`src/rtl/g711_stream_decoder.sv`:
```
// rtl/g711_stream_decoder.sv - two-stage G.711 A-law/mu-law to linear PCM expander with channel tags
`timescale 1ns/1ps
module g711_stream_decoder #(
    parameter int CHANNELS  = 2,
    parameter int OUT_WIDTH = 16,
    parameter int ALAW_XOR  = 1,
    localparam int CH_W     = (CHANNELS > 1) ? $clog2(CHANNELS) : 1
) (
    input  logic                 clk,
    input  logic                 rst_n,
    input  logic                 in_valid,
    output logic                 in_ready,
    input  logic [7:0]           in_data,
    input  logic                 in_law,
    input  logic [CH_W-1:0]      in_chan,
    output logic                 out_valid,
    input  logic                 out_ready,
    output logic [OUT_WIDTH-1:0] out_data,
    output logic [CH_W-1:0]      out_chan,
    output logic                 err_chan,
    input  logic                 err_clr,
    output logic [15:0]          sample_cnt
);

    localparam logic [CH_W:0] CHAN_LIMIT = (CH_W+1)'(CHANNELS);

    logic                        s1_valid;
    logic [7:0]                  s1_code;
    logic                        s1_law;
    logic [CH_W-1:0]             s1_chan;

    logic                        s2_free;
    logic                        in_fire;
    logic                        chan_bad;
    logic [7:0]                  code_in;

    logic [2:0]                  seg;
    logic [3:0]                  mant;
    logic [12:0]                 a_mag;
    logic [12:0]                 a_v13;
    logic [15:0]                 mu_t;
    logic [13:0]                 mu_mag;
    logic signed [13:0]          v14;
    logic signed [OUT_WIDTH-1:0] v_wide;
    logic [OUT_WIDTH-1:0]        dec_data;

    assign s2_free  = !out_valid || out_ready;
    assign in_ready = !s1_valid || s2_free;
    assign in_fire  = in_valid && in_ready;
    assign chan_bad = ({1'b0, in_chan} >= CHAN_LIMIT);

    // mu-law is stored inverted so bit 7 reads as "negative" and the magnitude bits read straight
    always_comb begin
        code_in = in_data;
        if (in_law) begin
            code_in = ~in_data;
        end else if (ALAW_XOR != 0) begin
            code_in = in_data ^ 8'h55;
        end
    end

    always_ff @(posedge clk or negedge rst_n) begin
        if (!rst_n) begin
            s1_valid <= 1'b0;
            s1_code  <= 8'd0;
            s1_law   <= 1'b0;
            s1_chan  <= '0;
        end else if (in_fire) begin
            s1_valid <= !chan_bad;
            s1_code  <= code_in;
            s1_law   <= in_law;
            s1_chan  <= in_chan;
        end else if (s1_valid && s2_free) begin
            s1_valid <= 1'b0;
        end
    end

    always_comb begin
        seg  = s1_code[6:4];
        mant = s1_code[3:0];

        if (seg == 3'd0) begin
            a_mag = {8'd0, mant, 1'b1};
        end else begin
            a_mag = 13'({1'b1, mant, 1'b1}) << (seg - 3'd1);
        end
        a_v13 = s1_code[7] ? a_mag : -a_mag;

        // the mu-law formula lands on a 16-bit scale; dividing by 4 is exact since t-132 is a multiple of 4
        mu_t   = (16'({mant, 3'b000}) + 16'd132) << seg;
        mu_mag = 14'((mu_t - 16'd132) >> 2);

        if (s1_law) begin
            v14 = s1_code[7] ? -mu_mag : mu_mag;
        end else begin
            v14 = {a_v13, 1'b0};
        end

        v_wide   = OUT_WIDTH'(v14);
        dec_data = v_wide <<< (OUT_WIDTH - 14);
    end

    always_ff @(posedge clk or negedge rst_n) begin
        if (!rst_n) begin
            out_valid <= 1'b0;
            out_data  <= '0;
            out_chan  <= '0;
        end else if (s2_free) begin
            out_valid <= s1_valid;
            if (s1_valid) begin
                out_data <= dec_data;
                out_chan <= s1_chan;
            end
        end
    end

    always_ff @(posedge clk or negedge rst_n) begin
        if (!rst_n) begin
            sample_cnt <= 16'd0;
        end else if (out_valid && out_ready) begin
            sample_cnt <= sample_cnt + 16'd1;
        end
    end

    // a fresh bad beat outranks a coincident clear
    always_ff @(posedge clk or negedge rst_n) begin
        if (!rst_n) begin
            err_chan <= 1'b0;
        end else if (in_fire && chan_bad) begin
            err_chan <= 1'b1;
        end else if (err_clr) begin
            err_chan <= 1'b0;
        end
    end

endmodule

```
`config.mk`:
```
export PLATFORM = ihp-sg13g2
export DESIGN_NAME = g711_stream_decoder
export DESIGN_NICKNAME = d
export VERILOG_FILES = /design/src/rtl/g711_stream_decoder.sv
export SDC_FILE = /design/constraint.sdc
export NUM_CORES = 1
export LEC_CHECK = 0
export BUFFER_PORTS_ARGS = -buffer_cell sg13g2_buf_2
export CAP_MARGIN = 20
export CORE_ASPECT_RATIO = 2
export CORE_UTILIZATION = 50
export CTS_CLUSTER_DIAMETER = 50
export DETAILED_ROUTE_END_ITERATION = 8
export GPL_ROUTABILITY_DRIVEN = 0
export PLACE_DENSITY = 0.84
export SKIP_CTS_REPAIR_TIMING = 1
export SYNTH_ARGS = -nofsm -noshare
export SYNTH_HDL_FRONTEND = slang
export SYNTH_SLANG_ARGS = --single-unit
```
`constraint.sdc`:
```
create_clock -name clk -period 2.1 [get_ports clk]
set_input_delay 0.105 -clock clk [delete_from_list [all_inputs] [get_ports clk]]
set_output_delay 0.105 -clock clk [all_outputs]
set_load 0.01 [all_outputs]
```
==> summary.md, run 1 <==
| Metric | Value |
|---|---|
| Run status | finished, final reports clean |
| P_sw | 0.000751 W |
| Mean Syn Cell Area | 15.0 µm² |
| WP data required | 2.13 ns |
| Critical path arrival | 1.73 ns |
| Area taken by multi-input logic gates | 0.00272 mm² |
| Setup TNS | 0 ns |
| Root Buffer | buf_8 |
| Drt wl/cell | 23.9 µm |
| # IOs | 51 |
| Initial core utilization | 0.514 |
| Slowest CP cell | nand4_1 |
| Critical path cell sequence | buf_1, inv_1, o21ai_1, a22oi_1, nand4_1, nand2_1, mux2_1, a221oi_1 |
| Ant. Diodes | 0 |
| Slew margin rel. | 0.885 |
| Total track usage | 0.0768 |
| Vias per inst | 6.36 |
| Clk pwr share | 0.190 |
| Clock tree buffer depth | 2 |
| Max-fanout violation count | 0 |
| Post-Synthesis Cells | 340 |
| Ratio of cells with drive above 1 in the final layout | 0.147 |
| Dominant cells by area after synthesis | dfrbpq_1 (41%), mux2_1 (7.1%), xnor2_1 (6.5%) |
| DR DRC count | 0 |
| CORE AREA | 0.00994 mm² |
| CTS tree | done |
| First DRT Iteration DRCs | 223 |
| Final WL | 9900 µm |
| Largest net degree at the start of global routing | 9 |
| Tap Cells | 0 |
| Vias | 2631 |
| IO Port Bufs | 46 |
| CTS HTree Levels | 3 |
| Critical path buffers and inverters | 2 |
| Synthesized area | 0.00511 mm² |
| Ys flop type | dfrbpq_1 |
| Area growth from synthesis to layout | 14.5% |
| Hold slack | 0.0746 ns |
| R2R depth | 8 |
| Leakage power | 284 nW |
| Kind of critical path | reg -> reg |
| Synth cell count leaders | dfrbpq_1 (43), nand2_1 (37), o21ai_1 (36), xnor2_1 (23) |
| Achievable Freq | 591 MHz |
| Full die area | 0.0189 mm² |
| Clock Latency Late Sink | 0.17 ns |
| Die Wd | 106 µm |
| Fillers | 565 |
| First-pass GRT wire length | 15700 µm |
| Initial antenna violation count | 0 |
| CP endpoint | out_data[12] |
| VDD IR max | 3.31 mV |
| Final #Nets | 426 |
| Critical path origin | s1_code[5] |
| Rows | 37 |
| Power Density | 480 mW/mm² |
| Setup slack, reg-to-reg | 0.41 ns |
| Most common cell in the netlist | dfrbpq_1 |
| Worst-margin pin slew | 0.288 ns |
| Pins Over Slew Limit | 0 |
| Metal4 Wirelength | 997 µm |
| CP Capture Type | register |
| DRT antenna net count | 0 |
| Internal Power | 0.00205 W |
| Worst min path class | in -> reg |
| Ys Warns | 1 |
| DP HPWL | 8040 µm |
| Switching share of power | 0.268 |
| Register area share after synthesis | 0.412 |
| Final period util | 0.806 |
| Delay-heaviest family, CP | compound AO/OA/AOI/OAI gates |
| Reg2reg end | out_data[12] |
| Worst setup SP type | register |
| Vias in the first global route | 2459 |
| Sequential share of power | 0.519 |
| Fin area | 0.00585 mm² |
| Pre-CTS setup slack | 0.460 ns |
| Total clock sinks | 43 |
| Die H | 178 µm |
| Comb power frac | 0.290 |
| Cell taking the most area after synthesis | dfrbpq_1 |
| Crit-path max FO | 7 |
| Metal2 WL | 5600 µm |
| Count of cell types in the netlist | 33 |
| Hold Violations, Final | 0 |
| Final core occ | 0.589 |
| Register bit count reported by yosys | 43 |
| Max Cap Viol | 0 |
| RSZ-0062 raised after global routing | false |
| Worst path depth | 8 |
| Min Tclk post-route | 1.69 ns |
| Setup violations, final | 0 |
| Detailed-routing iteration count for the pre-antenna-repair pass | 4 |
| Register clock-pin slew on the reported worst setup and hold paths | 0.03 ns |
| Inserted Clock Buffers | 9 |
| Metal3 wire length | 3300 µm |
| Storage cell area | 0.00211 mm² |
| Worst clock skew | 0.00454 ns |
| Placed cell area | 0.00561 mm² |
| Worst r2r src | s1_code[5] |
| Post-synth top area share | 0.412 |
| Top routing layer used | Metal4 |
| Grt total ovfl | 0 |
| Final worst setup slack | 0.407 ns |
| Worst stage delay on the critical path | 0.29 ns |
==> power groups by stage <==
stage | registers [W] | logic, W | clock network [W]
floorplan | 0.00147 | 0.000519 | 0
global placement | 0.00146 | 0.000794 | 0
detailed placement | 0.00147 | 0.000813 | 0
CTS | 0.00146 | 0.000816 | 0.000546
global route | 0.00148 | 0.000898 | 0.000579
finish | 0.00146 | 0.000815 | 0.000534
==> state kept, by name (all words and copies together), names as in the netlist <==
register / count
out_data: 14
sample_cnt: 16
s1_valid: 1
s1_law: 1
out_valid: 1
s1_chan: 1
out_chan: 1
s1_code: 8
==> cell usage in the layout, fill, tap and decap left out, types with 4 or more instances in the layout <==
cell type / count
and2_1: 6
nand2_1: 37
nand3_1: 14
xor2_1: 8
a21o_1: 4
a22oi_1: 12
buf_8: 9
or2_1: 5
buf_2: 47
mux2_1: 20
nor2b_1: 8
nor3_1: 6
nand4_1: 4
nor2_1: 21
o21ai_1: 36
xnor2_1: 23
dfrbpq_1: 43
nand2b_1: 13
buf_1: 36
inv_1: 19
a221oi_1: 5
a21oi_1: 21
==> worst min-delay path by stage <==
| stage | startpoint | end | slack, ns | cells past startpoint |
|---|---|---|---|---|
| 2_1_floorplan | in_data[2] | s1_code[2] | 0.19 | 1 |
| 3_3_place_gp | in_data[6] | s1_code[6] | 0.25 | 2 |
| 3_5_place_dp | in_data[4] | s1_code[4] | 0.25 | 2 |
| 4_1_cts | in_data[4] | s1_code[4] | 0.06 | 2 |
| 5_1_grt | in_data[4] | s1_code[4] | 0.06 | 2 |
| 6_report | in_data[4] | s1_code[4] | 0.07 | 2 |
==> final cells by class <==
cell class	count	area share
multi-input cells	257	0.464
repair buffers	83	0.118
inverters	14	0.0130
clock inverters	5	0.00465
clock buffers	9	0.0363
flip-flops and latches	43	0.360
tie cells	3	0.00372
==> per-stage QoR <==
stage | instances | total power (W)
6_report | 414 | 0.00280
3_5_place_dp | 400 | 0.00228
2_1_floorplan | 342 | 0.00199
5_1_grt | 414 | 0.00296
4_1_cts | 414 | 0.00282
3_3_place_gp | 400 | 0.00225
==> metal layers <==
metal | vias to the layer above | track usage
Metal1 | 1349 | -
Metal2 | 1162 | 0.231
Metal3 | 120 | 0.0863
Metal4 | 0 | 0.00650
Metal5 | - | 0
==> cell families after synthesis <==
family                    share of synthesized area
other                                       0.00142
DFF                                           0.412
muxes                                        0.0711
buffers and inverters                        0.0544
xor gates and xnor gates                     0.0881
AOI/OAI and AO/OA                             0.151
and+or+nand+nor                               0.222
(Power assumes the default switching activity.)
==> run 2, diff against run 1 <==
==> constraint.sdc (replaced) <==
create_clock -name clk -period 1.7 [get_ports clk]
set_input_delay 0.085 -clock clk [delete_from_list [all_inputs] [get_ports clk]]
set_output_delay 0.085 -clock clk [all_outputs]
set_load 0.01 [all_outputs]
==> summary.md, run 2 (synthesized netlist as in run 1, its figures left out) <==
| Metric | Value |
|---|---|
| Setup TNS | 0 ns |
| Tap Cells | 0 |
| Largest net degree at the start of global routing | 9 |
| Register bank with the most flops | sample_cnt |
| Leakage power | 284 nW |
| Vias per inst | 6.45 |
| Placed insts | 404 |
| DRT antenna net count | 0 |
| Most frequent cells in the layout | buf_2 (53), dfrbpq_1 (43), buf_1 (38) |
| Crit-path max FO | 6 |
| Clock tree buffer depth | 2 |
| Final non-filler cell total | 422 |
| Hold slack | 0.0561 ns |
| WP data required | 1.73 ns |
| IO Port Bufs | 46 |
| Initial antenna violation count | 0 |
| # IOs | 51 |
| Max Cap Viol | 0 |
| Hold Violations, Final | 0 |
| Die H | 178 µm |
| Final period util | 0.917 |
| DP HPWL | 8140 µm |
| Drt wl/cell | 23.5 µm |
| Setup violations, final | 0 |
| Initial core utilization | 0.514 |
| Metal4 Wirelength | 1040 µm |
| Ratio of cells with drive above 1 in the final layout | 0.159 |
| Rows | 37 |
| Final WL | 9920 µm |
| Clock Latency Late Sink | 0.17 ns |
| Vias in the first global route | 2508 |
| Worst min path class | in -> reg |
| Critical path arrival | 1.59 ns |
| Vias | 2722 |
| Worst stage delay on the critical path | 0.22 ns |
| Placed cell area | 0.00564 mm² |
| Register clock-pin slew on the reported worst setup and hold paths | 0.03 ns |
| Worst setup SP type | register |
| CORE AREA | 0.00994 mm² |
| First-pass GRT wire length | 15700 µm |
| Max-fanout violation count | 0 |
| Root Buffer | buf_8 |
| DR DRC count | 0 |
| Die Wd | 106 µm |
| Power Density | 587 mW/mm² |
| Total clock sinks | 43 |
| Most common cell after layout, fill and taps aside | buf_2 |
| Ant. Diodes | 0 |
| RSZ-0062 raised after global routing | false |
| Tot Pwr | 0.00347 W |
| VDD IR max | 6.14 mV |
| Top Registers | sample_cnt: 16 flops, out_data: 14 flops, s1_code: 8 flops |
| Delay-heaviest family, CP | simple AND/OR/NAND/NOR gates |
| Final #Nets | 434 |
| Metal3 wire length | 3340 µm |
| Metal2 WL | 5540 µm |
| Critical path cell sequence | buf_1, or2_1, o21ai_1, a21o_1, nand4_1, nand2_1, mux2_1, a221oi_1 |
| Slowest CP cell | dfrbpq_1 |
| Achievable Freq | 642 MHz |
| Run status | finished, final reports clean |
| Detailed-routing iteration count for the pre-antenna-repair pass | 4 |
| Grt total ovfl | 0 |
| First DRT Iteration DRCs | 237 |
| CTS HTree Levels | 3 |
| Pins Over Slew Limit | 0 |
| Full die area | 0.0189 mm² |
| Inserted Clock Buffers | 9 |
| Area growth from synthesis to layout | 15.8% |
| Min Tclk post-route | 1.56 ns |
| Critical path buffers and inverters | 1 |
| CP Capture Type | register |
| Worst-margin pin slew | 0.293 ns |
| Kind of critical path | reg -> reg |
| Total track usage | 0.0751 |
| Fin area | 0.00592 mm² |
| Max FFs per register | 16 |
| CTS tree | done |
| Slew margin rel. | 0.883 |
| Worst clock skew | 0.00285 ns |
run 2: cell types whose count changed in the layout (fill, tap and decap cells not counted), sizes merged:
cell | previous run | this run
buf | 92 | 100
run 2: layout make-up:
class,instances,area [µm²]
Timing Repair Buffer,91,757
Clock inverter,5,27.2
Inverter,14,76.2
Multi-Input combinational cell,257,2720
Tie cell,3,21.8
Fill cell,544,4020
Sequential cell,43,2110
Clock buffer,9,212
run 2: power by group:
group	switching (W)	internal (W)
sequential	0.000122	0.00168
clock	0.000253	0.000397
combinational	0.000546	0.000473
total	0.000922	0.00255
run 2: through the flow:
step                      setup slack [ns]   util
after floorplan                      0.201      -
after global placement               0.160  0.568
after detailed placement             0.105  0.568
after CTS                           0.0944  0.592
after global routing                0.0264  0.596
final                                0.142  0.596
run 2: path summary, 6_finish.rpt:
path	startpoint	end	slack, ns	depth (start not counted)
hold / removal	in_data[2]	s1_code[2]	0.06	2
hold reg to reg	out_data[14]	out_data[14]	0.28	2
max in group asynchronous	rst_n	out_data[10]	1.01	3
setup / recovery	s1_code[5]	out_data[12]	0.14	8
min in group asynchronous	rst_n	sample_cnt[3]	0.14	1
setup reg to reg	s1_code[5]	out_data[12]	0.14	8
run 2: per-layer routing:
metal,GRT usage,vias up,share of wire
Metal1,-,1357,-
Metal2,0.225,1218,0.56
Metal3,0.0865,145,0.34
Metal4,0.00450,2,0.10
Metal5,0,-,0.00030
==> run 3, diff against run 2 <==
--- a/config.mk
+++ b/config.mk
@@ -5,11 +5,11 @@
 export SDC_FILE = /design/constraint.sdc
 export NUM_CORES = 1
 export LEC_CHECK = 0
-export BUFFER_PORTS_ARGS = -buffer_cell sg13g2_buf_2
+export BUFFER_PORTS_ARGS = -buffer_cell sg13g2_buf_4
 export CAP_MARGIN = 20
 export CORE_ASPECT_RATIO = 2
 export CORE_UTILIZATION = 50
-export CTS_CLUSTER_DIAMETER = 50
+export CTS_CLUSTER_DIAMETER = 30
 export DETAILED_ROUTE_END_ITERATION = 8
 export GPL_ROUTABILITY_DRIVEN = 0
 export PLACE_DENSITY = 0.84
==> summary.md, run 3 (synthesized netlist as in run 1, its figures left out) <==
| Metric | Value |
|---|---|
| Die Wd | 106 µm |
| Pins Over Slew Limit | 0 |
| Final core occ | 0.621 |
| Register bank with the most flops | sample_cnt |
| DRT antenna net count | 0 |
| Vias in the first global route | 2490 |
| Final WL | 10000 µm |
| Placed cell area | 0.00593 mm² |
| Hold Violations, Final | 0 |
| Worst setup SP type | register |
| Most frequent cells in the layout | buf_4 (46), dfrbpq_1 (43), buf_1 (42) |
| Worst-margin pin slew | 0.254 ns |
| Initial antenna violation count | 0 |
| Register clock-pin slew on the reported worst setup and hold paths | 0.03 ns |
| Critical path arrival | 1.61 ns |
| Drt wl/cell | 23.8 µm |
| Total track usage | 0.0779 |
| Fin area | 0.00617 mm² |
| Ant. Diodes | 0 |
| R2R depth | 9 |
| Vias per inst | 6.41 |
| CORE AREA | 0.00994 mm² |
| Ratio of cells with drive above 1 in the final layout | 0.149 |
| DP HPWL | 8170 µm |
| RSZ-0062 raised after global routing | false |
| IO Port Bufs | 46 |
| Fillers | 548 |
| Max-fanout violation count | 0 |
| Setup TNS | 0 ns |
| Full die area | 0.0189 mm² |
| DR DRC count | 0 |
| Largest net degree at the start of global routing | 9 |
| Detailed-routing iteration count for the pre-antenna-repair pass | 4 |
| VDD IR max | 4.54 mV |
| Max Cap Viol | 0 |
| Root Buffer | buf_8 |
| Leakage power | 270 nW |
| Grt total ovfl | 0 |
| Setup violations, final | 0 |
| Die H | 178 µm |
| CTS tree | done |
| Final period util | 0.929 |
| Clock tree buffer depth | 2 |
| Slew margin rel. | 0.899 |
| Kind of critical path | reg -> reg |
| Worst clock skew | 0.00423 ns |
| Clock Latency Late Sink | 0.17 ns |
| Inserted Clock Buffers | 9 |
| Rows | 37 |
| WP data required | 1.73 ns |
| # IOs | 51 |
| Hold Crit Depth | 2 |
| Final non-filler cell total | 422 |
| Total clock sinks | 43 |
| Worst min path class | in -> reg |
| Crit-path max FO | 8 |
| Max FFs per register | 16 |
| CP Capture Type | register |
| Initial core utilization | 0.514 |
| CTS HTree Levels | 3 |
| Top Registers | sample_cnt: 16 flops, out_data: 14 flops, s1_code: 8 flops |
| Run status | finished, final reports clean |
| Power Density | 582 mW/mm² |
| First DRT Iteration DRCs | 246 |
| Achievable Freq | 633 MHz |
| Placed insts | 407 |
| Most common cell after layout, fill and taps aside | buf_4 |
| Final #Nets | 434 |
| Vias | 2705 |
| First-pass GRT wire length | 16200 µm |
| Area growth from synthesis to layout | 20.9% |
| Tap Cells | 0 |
| Min Tclk post-route | 1.58 ns |
## run 3: path summary, 6_finish.rpt
path	start	end	slack (ns)
setup / recovery	s1_code[5]	out_data[12]	0.12
hold / removal	in_data[0]	s1_code[0]	0.07
setup reg to reg	s1_code[5]	out_data[12]	0.12
hold reg to reg	out_data[3]	out_data[3]	0.28
max in group asynchronous	rst_n	s1_code[6]	1.10
min in group asynchronous	rst_n	sample_cnt[8]	0.12
## run 3: final cells by class
class	count	area [µm²]	area share
clock inverters	5	27.2	0.00441
clock buffers	9	212	0.0344
flip-flops and latches	43	2110	0.341
multi-input cells	257	2720	0.440
repair buffers	91	1010	0.164
tie cells	3	21.8	0.00353
inverters	14	76.2	0.0123
## run 3: layer usage
| metal | vias up | GRT usage | wire, µm |
|---|---|---|---|
| Metal1 | 1360 | - | - |
| Metal4 | 2 | 0.00575 | 1180 |
| Metal3 | 148 | 0.0908 | 3440 |
| Metal2 | 1195 | 0.231 | 5420 |
| Metal5 | - | 0 | 9 |
## run 3: per-stage QoR
step | worst slack, ns | power (W) | hold slack (ns)
floorplan | 0.201 | 0.00246 | 0.167
global placement | 0.172 | 0.00290 | 0.240
detailed placement | 0.118 | 0.00293 | 0.242
CTS | 0.0999 | 0.00361 | 0.0597
global route | 0.00461 | 0.00378 | 0.0499
finish | 0.121 | 0.00359 | 0.0683
## run 3: power breakdown
part           internal, W  switching, W
registers          0.00168      0.000129
logic             0.000564      0.000553
clock network     0.000398      0.000267
## run 3: critical path: stages (launching register included)
cell and delay, ns:
dfrbpq_1 0.22, buf_8 0.10, buf_2 0.10, nor2b_1 0.11
nor2b_1 0.14, or3_1 0.15, nand4_1 0.22, nand2_1 0.09
mux2_1 0.17, a221oi_1 0.14
